[src/rtl/adsb_frame_assembler.sv]
// adsb_frame_assembler
//
// Sits behind the PPM demodulator and turns its per-bit decisions into
// complete Mode-S / ADS-B frames. The first downlink-format bit decides
// between a 56-bit short frame and a 112-bit long frame. While bits arrive
// the CRC-24 remainder is built bit-serially and low-confidence bits are
// counted. A finished frame is offered to the host/FIFO through a single
// output slot with a valid/ready handshake.
//
// Compile-time option:
//   ADSB_DROP_BADCRC_EN - when defined, frames with a nonzero syndrome are
//                         silently discarded. When undefined they are
//                         forwarded with frm_crc_ok=0 so downstream logic
//                         can attempt correction or address-parity recovery.
//
// Ports:
//   clock         main system clock
//   reset         asynchronous active-low reset
//   bit_ena       single-cycle bit strobe from the demodulator
//   bit_data      bit value, valid with bit_ena
//   bit_conf      bit confidence (1 = good), valid with bit_ena
//   frame_start   single-cycle preamble/data-start pulse
//   frame_done    single-cycle end-of-energy pulse
//   frm_data      assembled frame, first bit in the MSB of the used field;
//                 short frames sit right-justified in [55:0]
//   frm_long      1 = 112-bit frame
//   frm_syndrome  CRC-24 remainder over all frame bits
//   frm_crc_ok    frm_syndrome == 0
//   frm_lowconf   number of bits received with bit_conf = 0
//   frm_valid     output slot holds a frame
//   frm_ready     consumer takes the frame when frm_valid & frm_ready
//   overrun       one-cycle pulse: a completed frame was lost (slot full)

module adsb_frame_assembler #(
  parameter int          LOWCONF_MAX = 7,
  parameter logic [23:0] CRC_POLY    = 24'hFFF409
) (
  input  logic         clock,
  input  logic         reset,
  input  logic         bit_ena,
  input  logic         bit_data,
  input  logic         bit_conf,
  input  logic         frame_start,
  input  logic         frame_done,
  output logic [111:0] frm_data,
  output logic         frm_long,
  output logic [23:0]  frm_syndrome,
  output logic         frm_crc_ok,
  output logic [6:0]   frm_lowconf,
  output logic         frm_valid,
  input  logic         frm_ready,
  output logic         overrun
);

  localparam logic [6:0] LC_MAX    = 7'(LOWCONF_MAX);
  localparam logic [6:0] LEN_SHORT = 7'd56;
  localparam logic [6:0] LEN_LONG  = 7'd112;

  typedef enum logic [1:0] {
    IDLE,
    COLLECT,
    CHECK
  } state_t;

  state_t r_state;
  state_t w_nextState;

  // Collection datapath
  logic [111:0] r_shreg;
  logic [6:0]   r_bitCnt;
  logic [23:0]  r_crc;
  logic [6:0]   r_lowconf;
  logic         r_isLong;

  // Output slot
  logic [111:0] r_frmData;
  logic         r_frmLong;
  logic [23:0]  r_frmSyndrome;
  logic         r_frmCrcOk;
  logic [6:0]   r_frmLowconf;
  logic         r_frmValid;
  logic         r_overrun;

  // Combinational helpers
  logic [6:0]   w_target;
  logic         w_lastBit;
  logic         w_takeBit;
  logic         w_clear;
  logic         w_fb;
  logic [23:0]  w_crcNext;
  logic         w_lowconfOk;
  logic         w_accept;
  logic         w_slotFree;
  logic         w_load;
  logic         w_drop;

  // The DF field's MSB (first received bit) is latched on bit 0, so the
  // target length is already settled long before it is compared against.
  assign w_target  = r_isLong ? LEN_LONG : LEN_SHORT;
  assign w_lastBit = (r_bitCnt == (w_target - 7'd1));

  // frame_start always wins: it restarts collection from any state and a
  // bit strobe arriving in the same cycle belongs to the abandoned frame.
  assign w_clear   = frame_start;
  assign w_takeBit = (r_state == COLLECT) && bit_ena && !frame_start;

  // Bit-serial CRC-24: shift left, fold the generator in on feedback.
  assign w_fb      = r_crc[23] ^ bit_data;
  assign w_crcNext = {r_crc[22:0], 1'b0} ^ (w_fb ? CRC_POLY : 24'h000000);

  assign w_lowconfOk = (r_lowconf <= LC_MAX);

`ifdef ADSB_DROP_BADCRC_EN
  assign w_accept = w_lowconfOk && (r_crc == 24'h000000);
`else
  assign w_accept = w_lowconfOk;
`endif

  assign w_slotFree = !r_frmValid || frm_ready;

  // State register
  always_ff @(posedge clock or negedge reset) begin
    if (!reset) begin
      r_state <= IDLE;
    end else begin
      r_state <= w_nextState;
    end
  end

  // Next-state logic. In COLLECT, a frame_done that coincides with the
  // final bit strobe still completes the frame because the bit check is
  // evaluated first.
  always_comb begin
    w_nextState = r_state;
    case (r_state)
      IDLE: begin
        if (frame_start) begin
          w_nextState = COLLECT;
        end
      end
      COLLECT: begin
        if (frame_start) begin
          w_nextState = COLLECT;
        end else if (bit_ena && w_lastBit) begin
          w_nextState = CHECK;
        end else if (frame_done) begin
          w_nextState = IDLE;
        end
      end
      CHECK: begin
        if (frame_start) begin
          w_nextState = COLLECT;
        end else begin
          w_nextState = IDLE;
        end
      end
      default: begin
        w_nextState = IDLE;
      end
    endcase
  end

  // Output decode: CHECK either loads the slot, reports an overrun because
  // the slot is still occupied, or quietly drops a rejected frame.
  always_comb begin
    w_load = 1'b0;
    w_drop = 1'b0;
    if (r_state == CHECK && w_accept) begin
      w_load = w_slotFree;
      w_drop = !w_slotFree;
    end
  end

  // Collection datapath. The shift register starts from zero, so a short
  // frame naturally ends up right-justified with the upper half clear.
  always_ff @(posedge clock or negedge reset) begin
    if (!reset) begin
      r_shreg   <= '0;
      r_bitCnt  <= '0;
      r_crc     <= '0;
      r_lowconf <= '0;
      r_isLong  <= 1'b0;
    end else if (w_clear) begin
      r_shreg   <= '0;
      r_bitCnt  <= '0;
      r_crc     <= '0;
      r_lowconf <= '0;
      r_isLong  <= 1'b0;
    end else if (w_takeBit) begin
      r_shreg  <= {r_shreg[110:0], bit_data};
      r_bitCnt <= r_bitCnt + 7'd1;
      r_crc    <= w_crcNext;
      if (!bit_conf && (r_lowconf != 7'h7F)) begin
        r_lowconf <= r_lowconf + 7'd1;
      end
      if (r_bitCnt == 7'd0) begin
        r_isLong <= bit_data;
      end
    end
  end

  // Output slot. A load in the same cycle as a consumer handshake keeps
  // frm_valid high so the new frame follows without a bubble.
  always_ff @(posedge clock or negedge reset) begin
    if (!reset) begin
      r_frmData     <= '0;
      r_frmLong     <= 1'b0;
      r_frmSyndrome <= '0;
      r_frmCrcOk    <= 1'b0;
      r_frmLowconf  <= '0;
      r_frmValid    <= 1'b0;
      r_overrun     <= 1'b0;
    end else begin
      r_overrun <= w_drop;
      if (w_load) begin
        r_frmData     <= r_shreg;
        r_frmLong     <= r_isLong;
        r_frmSyndrome <= r_crc;
        r_frmCrcOk    <= (r_crc == 24'h000000);
        r_frmLowconf  <= r_lowconf;
        r_frmValid    <= 1'b1;
      end else if (r_frmValid && frm_ready) begin
        r_frmValid <= 1'b0;
      end
    end
  end

  assign frm_data     = r_frmData;
  assign frm_long     = r_frmLong;
  assign frm_syndrome = r_frmSyndrome;
  assign frm_crc_ok   = r_frmCrcOk;
  assign frm_lowconf  = r_frmLowconf;
  assign frm_valid    = r_frmValid;
  assign overrun      = r_overrun;

endmodule
[config.mk]
export PLATFORM = ihp-sg13g2
export DESIGN_NAME = adsb_frame_assembler
export DESIGN_NICKNAME = d
export VERILOG_FILES = /design/src/rtl/adsb_frame_assembler.sv
export SDC_FILE = /design/constraint.sdc
export NUM_CORES = 1
export LEC_CHECK = 0
export ABC_AREA = 1
export ABC_CLOCK_PERIOD_IN_PS = 970
export BUFFER_PORTS_ARGS = -buffer_cell sg13g2_buf_2
export CORE_UTILIZATION = 52
export CTS_CLUSTER_DIAMETER = 80
export DETAILED_ROUTE_END_ITERATION = 8
export PLACE_DENSITY = 0.76
export SLEW_MARGIN = 20
export SYNTH_ARGS = -nofsm -noshare
export SYNTH_HDL_FRONTEND = slang
export SYNTH_SLANG_ARGS = --single-unit
[constraint.sdc]
create_clock -name clock -period 0.97 [get_ports clock]
set_input_delay 0.097 -clock clock [delete_from_list [all_inputs] [get_ports clock]]
set_output_delay 0.097 -clock clock [all_outputs]
set_load 0.02 [all_outputs]
Word level (Yosys, flattened, before mapping)
Cells that the tools add are included.

word-level totals
  output and inout bits = 147
  register bits after elaboration = 300
  input bits = 8
  word-level logic and storage cells = 70

operators by class
  $add $sub $neg = 3
  reduce and logical (&&, ||, !) cells = 21
  magnitude comparators = 1
  bitwise operators = 2
  equality and inequality tests = 6
  multiplexer cells = 24

operator list
  kind                                                                               number
  112-bit 2-to-1 mux                                                                 2
  24-bit 2-to-1 mux                                                                  3
  7-bit 2-to-1 mux                                                                   6
  24-bit logical NOT                                                                 1
  24-bit bitwise XOR                                                                 1
  7-bit by 1-bit adder with 7-bit output (second input constant)                     2
  1-bit 2-to-1 mux                                                                   8
  2-bit 2-to-1 mux                                                                   4
  2-bit nonzero test                                                                 4
  7-bit == test                                                                      1
  7-bit by 3-bit less-or-equal comparator with 1-bit output (second input constant)  1
  7-bit logical NOT                                                                  1
  7-bit != test (second input constant)                                              1
  7-bit by 1-bit subtractor with 7-bit output (second input constant)                1
  1-bit logical AND                                                                  6
  2-bit one-hot mux with 3 select lines                                              1
  2-bit AND reduction                                                                3
  1-bit logical NOT                                                                  4
  4-bit by 3-bit != test with 1-bit output (second input constant)                   1
  2-bit by 1-bit == test with 1-bit output (second input constant)                   1
  2-bit == test (second input constant)                                              1
  2-bit logical NOT                                                                  1
  2-bit != test (second input constant)                                              1
  1-bit logical OR                                                                   1
  1-bit bitwise XOR                                                                  1

Longest topological paths before layout
Gate-level depths: netlist (run 1).

  word-level depth = 7
  mapped depth = 9
  gate-level depth less buffers = 8

Least setup slack after synthesis (run 1)
OpenSTA, ideal clock, no wires.

  kind = register to register
  start = reg r_state[1]
  end = reg r_crc[0]
  stages on the path, launching flop included = 7
  path slack = -24 ps
  data required time = 843 ps
  data arrival time = 867 ps
  period minus slack after synthesis = 994 ps
  setup time = 127 ps
  path buffers = 2
  path through = dfrbpq_1 nand3b_1 nor2_2 inv_8 buf_16 buf_16 o21ai_1

on the way
  word-level cells in the longest chain between the ends = 4

RTL lines
  element                                   RTL line  text
  start, declared                           65        state_t r_state;
  start signal, assigned                    126       r_state <= w_nextState;
  2-bit by 1-bit == test with 1-bit output  105       assign w_takeBit = (r_state == COLLECT) && bit_ena && !frame_start;
  1-bit logical AND (2 in a row)            105
  2-bit nonzero test (no source line)       --
  end signal, assigned                      192       r_crc <= w_crcNext;
  end, declared                             71        logic [23:0] r_crc;

No other way between the ends.
A chain may end at the register's enable or synchronous reset.

Worst setup path in the final report (run 1)
  start = reg r_state[1]
  end = reg r_crc[13]

Same word-level chain as after synthesis.

==> out/metrics.cfg, run 1 <==
[logic_synthesis]
synth_comb_area_leader=compound AO/OA/AOI/OAI gates
synthCells=1192
syn_area_mm2=0.0226
synth_top_area_share_pct=65.1
seq_area_frac_synth_pct=65.1
synthSimpleGateAreaFrac_pct=11.9
synth_cell_types=27
synth-seq-cells=300
synth_area_leaders=dfrbpq_1 (65%), o21ai_1 (12%), nand2_1 (9.1%), inv_1 (3.7%), buf_16 (2.8%)
synth_nets=1200
yosys.area.top_type=dfrbpq_1
ys_warn_count=1
synth_xor_area_share_pct=0.0643
synth_compound_area_share_pct=13.0
muxShareOfSynthArea_pct=0
syn_avg_cell_area_um2=18.9

[setup_path]
critPathBufInv=4
crit_slowest_cell=dfrbpq_2
cp_max_fo=8
max_stage_delay_ps=190
crit_chain=buf_2 -> nand3b_1 -> nor2_2 -> inv_8 -> buf_16 -> buf_8 -> a21oi_2 -> o21ai_1 -> o21ai_1
startpoint_type=flop
reg2reg_slack_ps=-230
reg2reg_from=r_state[1]
end_kind=flop
cp_data_arrival_time_ps=1360
reg2reg_depth=9
cp.required_ps=1130
critical_path.top_delay_family=buffers and inverters
critPathKind=reg2reg
r2r_end=r_crc[13]
crit_top_cell=o21ai_1

[placement]
dp_hpwl_um=28800
placed_area_mm2=0.0251
pre_cts_slack_ps=-185
placed_cells=1502
io_buffers=154
gp_congestion=0.507

[cells_and_area]
final_cell_area_mm2=0.0296
layout_commonest_cell=o21ai_1
drive_gt1_share_pct=27.1
layout_common_cells=o21ai_1 (298), dfrbpq_1 (297), nand2_1 (261)
stdcell_count=1588
fillers=1762
area_growth_syn_to_layout_pct=31.3
antenna_cells=0
finish.utilization_pct=69.8
final_nets=1593

[pwr]
power_density_mw_per_mm2=955
pwr-share-seq_pct=59.9
p_leak_nw=1080
p_int_mw=24.2
fin_total_pwr_mw=28.3
p_sw_share_pct=14.6
p_sw_mw=4.14
pwr-share-clk_pct=35.8
peakVddDrop_mv=26.9
p_comb_share_pct=4.2

[timing]
setup_tns_ps=-32170
worst_pin_slew_ps=243
max_freq_ghz=0.837
setup_slack_ps=-225
final.min_clock_period_ps=1200
skew_ps=8.45
timing_hold_violations_final=0
finalSetupViolations=295
rsz0062_at_grt=true
drv_fanout=0
relSlewSlack_pct=90.3
fin_crit_sh_pct=123
holdWs_ps=54.9
final-max-slew-violation-count=0

[die]
taps=0
die_y_um=243
die_w_um=243
rows=54
core_area_mm2=0.0424
dieArea_mm2=0.0592
initial_utilization_pct=53.2
ioPinCount=155

[grt]
grt_start_max_net_pins=9
grt_pass1_wl_um=63700
grt_usage_pct=8.90
grt_antenna_before_repair=0
grt_pass1_vias=9702
grt-ovfl-total=0

[clocking]
clkLatencyLatePin_ps=300
ctsHoldBuffers=0
ctsHtreeMaxLevel=3
cts_sinks=300
cts_root_buf=buf_8
path_clk_slew_ps=30
clock_path_buffers=3
cts_buffers=47
tritoncts=done

[detailed_routing]
wl_um=42200
drt-initial-drc-count=589
drc_errors=0
route.antenna.remaining_nets=0
vias_per_cell=5.98
num_vias=9490
dr.pass1.iters=4
wl_per_cell_um=26.6

[run]
cap_violations=0

[run_status]
violations=setup timing
status=finished, violations left

[worst_hold_path]
hold_path.class=in2async

==> worst register-to-register path: cells and delay by family, from the launching register on <==
kind | cells | stage delay (ps)
buf+inv | 4 | 370
simple gates | 2 | 290
compound gates | 3 | 200
flops | 1 | 190
==> state kept, by name, indices dropped and copies added, names as in the netlist, 2 cells and up <==
register and flops:
r_crc 24, r_state 2, r_lowconf 7, frm_syndrome 24, frm_lowconf 7, r_bitCnt 7, r_shreg 112, frm_data 112
==> power by group through the flow <==
stage                     logic [mW]  registers, mW  clock network (mW)
after global routing            1.28           17.0                10.7
after detailed placement       0.847           17.1                   0
final                           1.20           17.0                10.1
after floorplan                0.410           17.1                   0
after CTS                       1.03           16.9                10.2
after global placement         0.830           17.1                   0
==> cell usage after synthesis <==
cell type	n
a21oi_1	20
a21oi_2	3
and2_1	4
and3_1	1
buf_1	7
buf_16	14
buf_2	18
buf_4	14
buf_8	13
dfrbpq_1	300
inv_1	152
inv_2	5
inv_8	1
nand2_1	283
nand2_2	4
nand2b_1	4
nand3_1	10
nand3b_1	1
nand4_1	12
nor2_1	11
nor2_2	3
nor2b_1	3
nor3_1	4
nor3_2	4
nor4_1	2
o21ai_1	298
xor2_1	1
==> timing repair <==
item | 4_1_cts | 5_1_grt
gates resized for setup | 137 | 77
endpoints found under the setup margin | 292 | 297
hold endpoints to repair | 0 | 0
pin swaps | 30 | 37
setup buffers | 25 | 14
==> cells by family (layout without fill, tap and decap cells) <==
family	after synthesis	in the layout
AO/OA/AOI/OAI	321	321
AND/OR/NAND/NOR	346	346
buffers and inverters	224	620
flip-flops	300	300
XOR/XNOR	1	1
==> layout make-up <==
type | count | area [µm²] | share of cell area (%)
Clock buffer | 49 | 2030 | 6.84
Multi-Input combinational cell | 668 | 5810 | 19.6
Inverter | 158 | 905 | 3.06
Clock inverter | 3 | 18.1 | 0.0612
Timing Repair Buffer | 410 | 6160 | 20.8
Sequential cell | 300 | 14700 | 49.6
==> metal layers <==
layer   wire length (µm)  up-vias  GRT usage (%)  share of wire [%]
Metal5                 1        -              0             0.0024
Metal3             17500      197           13.8                 41
Metal2             23600     4390           22.6                 56
Metal4              1110        2         0.0811                2.6
Metal1                 -     4901              -                  -
==> how the worst max path moves through the flow <==
stage	from	endpoint	slack (ps)	depth (start not counted)
2_1_floorplan	r_state[1]	r_crc[0]	-10	6
3_3_place_gp	r_lowconf[6]	frm_syndrome[11]	-140	8
3_5_place_dp	r_state[0]	r_shreg[67]	-190	8
4_1_cts	r_lowconf[6]	frm_data[36]	-140	8
5_1_grt	r_state[1]	r_crc[13]	-270	9
6_report	r_state[1]	r_crc[13]	-230	9
No activity file was read; power rests on OpenSTA's default activity.
==> run 2, diff against run 1 <==
Settings changed: CORE_ASPECT_RATIO from default to 0.7.
==> out/metrics.cfg, run 2 (synthesized netlist as in run 1, its figures left out) <==
[timing]
drv_fanout=0
setup_tns_ps=-56100
skew_ps=11.2
max_freq_ghz=0.811
holdWs_ps=61.6
finalSetupViolations=297
fin_crit_sh_pct=127
timing_hold_violations_final=0
worst_pin_slew_ps=199
final.min_clock_period_ps=1230
relSlewSlack_pct=92.0
rsz0062_at_grt=true
final-max-slew-violation-count=0
setup_slack_ps=-263

[clocking]
cts_sinks=300
cts_root_buf=buf_8
clock_path_buffers=3
ctsHtreeMaxLevel=3
path_clk_slew_ps=30
clkLatencyLatePin_ps=300
tritoncts=done
cts_buffers=47

[detailed_routing]
route.antenna.remaining_nets=0
vias_per_cell=6.00
drc_errors=0
num_vias=9752
wl_um=45400
dr.pass1.iters=4
wl_per_cell_um=28.0
drt-initial-drc-count=457

[run]
cap_violations=0

[cells_and_area]
layout_common_cells=o21ai_1 (298), dfrbpq_1 (296), nand2_1 (255)
final_nets=1633
layout_commonest_cell=o21ai_1
fillers=1681
drive_gt1_share_pct=28.8
area_growth_syn_to_layout_pct=34.4
antenna_cells=0

[setup_path]
end_kind=flop
cp.required_ps=1130
crit_slowest_cell=dfrbpq_2
crit_chain=inv_4 -> nand4_1 -> nor3_2 -> nand2_2 -> buf_8 -> buf_16 -> buf_2 -> o21ai_1
critPathKind=reg2reg
max_stage_delay_ps=200
startpoint_type=flop
cp_max_fo=8
cp_data_arrival_time_ps=1390

[placement]
io_buffers=154
gp_congestion=0.507
pre_cts_slack_ps=-244
dp_hpwl_um=31200

[worst_hold_path]
hold_path.class=in2reg

[grt]
grt_start_max_net_pins=9
grt_antenna_before_repair=0
grt_pass1_wl_um=69600
grt_pass1_vias=10100
grt-ovfl-total=0
grt_usage_pct=9.58

[pwr]
peakVddDrop_mv=13.2
fin_total_pwr_mw=28.4
p_leak_nw=1050
power_density_mw_per_mm2=936

[die]
dieArea_mm2=0.0594
die_w_um=284
initial_utilization_pct=53.3
rows=45
taps=0
die_y_um=209
ioPinCount=155
core_area_mm2=0.0423

[run_status]
violations=setup timing
status=finished, violations left

==> run 2: worst paths after layout <==
path                       slack, ps              to  cells past startpoint            from
setup / recovery                -260    frm_data[98]                      8      r_state[0]
hold reg to reg                  280  frm_lowconf[4]                      1  frm_lowconf[4]
min in group asynchronous         90    frm_data[40]                      2           reset
hold / removal                    60        r_isLong                      3        bit_data
setup reg to reg                -260    frm_data[98]                      8      r_state[0]
max in group asynchronous        390     r_shreg[30]                      5           reset
==> run 2: cell type report <==
cell class	instances	area (µm²)	share of cell area, %
Sequential cell	300	14700	48.5
Timing Repair Buffer	450	6870	22.7
Multi-Input combinational cell	668	5810	19.2
Clock buffer	49	2030	6.69
Inverter	158	894	2.95
Clock inverter	1	10.9	0.0359
==> run 2: metal layers <==
metal   vias to the layer above  global-route usage, %  routed length (µm)
Metal1                     4972                      -                   -
Metal2                     4581                   23.3               24300
Metal3                      193                   15.6               19900
Metal4                        6                  0.115                1160
Metal5                        -                      0                  36
==> run 2: timing repair <==
item	in CTS	in global routing
setup buffers	36	25
hold buffers	2	0
resized for setup	180	79
endpoints found under the hold margin	3	0
endpoints found under the setup margin	294	299
pin swaps	47	60
==> run 2: stage by stage <==
| stage | util (%) | area (µm²) | instances |
|---|---|---|---|
| final | 71.7 | 30300 | 1626 |
| after global routing | 71.7 | 30300 | 1626 |
| after global placement | 60.1 | 25400 | 1525 |
| after detailed placement | 60.1 | 25400 | 1528 |
| after floorplan | - | 22600 | 1192 |
| after CTS | 70.0 | 29600 | 1613 |
==> run 2: worst max-delay path: cells and delay by family, from the launching register on <==
family / cells / cell delay, ps
DFF: 1 / 200
and+or+nand+nor: 3 / 420
buffers and inverters: 4 / 350
AOI/OAI and AO/OA: 1 / 120
==> run 2: report_power, final <==
group	switching, mW	internal [mW]
combinational	0.608	0.635
sequential	0.0595	16.9
clock	3.52	6.66
total	4.19	24.2
==> run 3, diff against run 2 <==
Settings changed: ABC_CLOCK_PERIOD_IN_PS 970 to 1400, CORE_UTILIZATION 52 to 57, PLACE_DENSITY 0.76 to 0.8.
Clock period 0.97 ns to 1.4 ns, I/O delays scaled along.
==> out/metrics.cfg, run 3 (synthesized netlist as in run 1, its figures left out) <==
[run_status]
status=complete, no violations

[timing]
max_freq_ghz=0.791
fin_crit_sh_pct=90.3
finalSetupViolations=0
timing_hold_violations_final=0
relSlewSlack_pct=90.5
worst_pin_slew_ps=237
setup_tns_ps=0
final-max-slew-violation-count=0
final.min_clock_period_ps=1260
rsz0062_at_grt=false
setup_slack_ps=136
skew_ps=10.3
drv_fanout=0
holdWs_ps=35.6

[pwr]
peakVddDrop_mv=23.4
power_density_mw_per_mm2=736
p_leak_nw=965

[setup_path]
reg2reg_from=r_state[1]
reg2reg_slack_ps=140
startpoint_type=flop
cp_data_arrival_time_ps=1420
critPathBufInv=4
critical_path.top_delay_family=buffers and inverters
crit_slowest_cell=dfrbpq_1
crit_top_cell=buf_4
crit_chain=nand3b_1 -> nor2_2 -> inv_8 -> buf_4 -> buf_4 -> buf_1 -> o21ai_1
reg2reg_depth=7
r2r_end=r_shreg[67]
startpoint=r_state[1]
cp.required_ps=1560
max_stage_delay_ps=210
end_kind=flop
cp_max_fo=8
critPathKind=reg2reg
cp.depth=7

[worst_hold_path]
hold_end=r_state[0]
hold_path.class=in2reg
whs_path_depth=4
hold_start=frame_done

[clocking]
path_clk_slew_ps=30
cts_buffers=47
ctsResizeCount=0
clkLatencyLatePin_ps=300
tritoncts=done
cts_root_buf=buf_8
ctsHtreeMaxLevel=3
cts_setup_buffers=0
cts_sinks=300
clock_path_buffers=3

[detailed_routing]
wl_metal2_um=20400
dr.pass1.iters=5
wl_metal3_um=17700
route.antenna.remaining_nets=0
num_vias=8910
wl_per_cell_um=25.7
vias_per_cell=5.93
drc_errors=0
wl_um=38700
metal4_length_um=587
drt-initial-drc-count=375

[die]
dieArea_mm2=0.0550
core_area_mm2=0.0385
die_w_um=273
rows=43
die_y_um=201
ioPinCount=155
taps=0
initial_utilization_pct=58.5

[cells_and_area]
layout_commonest_cell=dfrbpq_1
antenna_cells=0
area_growth_syn_to_layout_pct=15.7
final_nets=1510
drive_gt1_share_pct=17.8
layout_common_cells=dfrbpq_1 (300), o21ai_1 (298), nand2_1 (283)

[grt]
grt_pass1_vias=9258
grt_antenna_before_repair=0
grt_start_max_net_pins=9
grt-ovfl-total=0
grt_usage_pct=9.11
grt_pass1_wl_um=60700

[placement]
pre_cts_slack_ps=166
gp_congestion=0.516
dp_hpwl_um=29200
io_buffers=154

[run]
cap_violations=0

## run 3: cell types whose count changed in the layout (fill, tap and decap cells not counted), sizes merged
cell         previous run  this run
buf                   497       375
dlygate4sd3             2         1
## run 3: worst max-delay path by stage
stage / slack (ps) / endpoint
3_3_place_gp: 200 / frm_data[63]
2_1_floorplan: 410 / r_crc[0]
3_5_place_dp: 170 / frm_data[31]
4_1_cts: 120 / r_shreg[67]
5_1_grt: 20 / frm_data[45]
6_report: 140 / r_shreg[67]
## run 3: metrics by stage
stage                     instance area (µm²)  cells  power (mW)  util, %
after global routing                    26100   1503        19.6     67.8
after detailed placement                24100   1452        12.3     62.4
after CTS                               26100   1503        19.3     67.8
after floorplan                         22600   1192        12.1        -
after global placement                  24100   1452        12.3     62.4
final                                   26100   1503        19.2     67.8
## run 3: layout make-up
class                      instances  area (µm²)
clock buffer                      49        2030
timing repair buffer             327        2870
sequential                       300       14700
clock inverter                     1        10.9
multi-input combinational        668        5620
inverter                         158         882
fill                            1729       12400
## run 3: layer usage
| layer | GRT usage [%] | up-vias | share of wire (%) |
|---|---|---|---|
| Metal5 | 0 | - | 0 |
| Metal4 | 0 | 0 | 1.5 |
| Metal3 | 15.2 | 108 | 46 |
| Metal2 | 22.0 | 4092 | 53 |
| Metal1 | - | 4710 | - |
## run 3: power breakdown
part           switching (mW)  total, mW  internal [mW]
registers              0.0399       11.7           11.7
logic                   0.332      0.466          0.133
clock network            2.41       7.02           4.61
## run 3: repair_timing
| action | 4_1_cts | 5_1_grt |
|---|---|---|
| setup endpoints to repair | 0 | 0 |
| hold buffers | 1 | 0 |
| endpoints found under the hold margin | 2 | 0 |
## run 3: tightest hold or removal path, stage by stage
cell,delay [ps]
buf_2,50
inv_1,30
nand3_1,40
a21oi_1,50
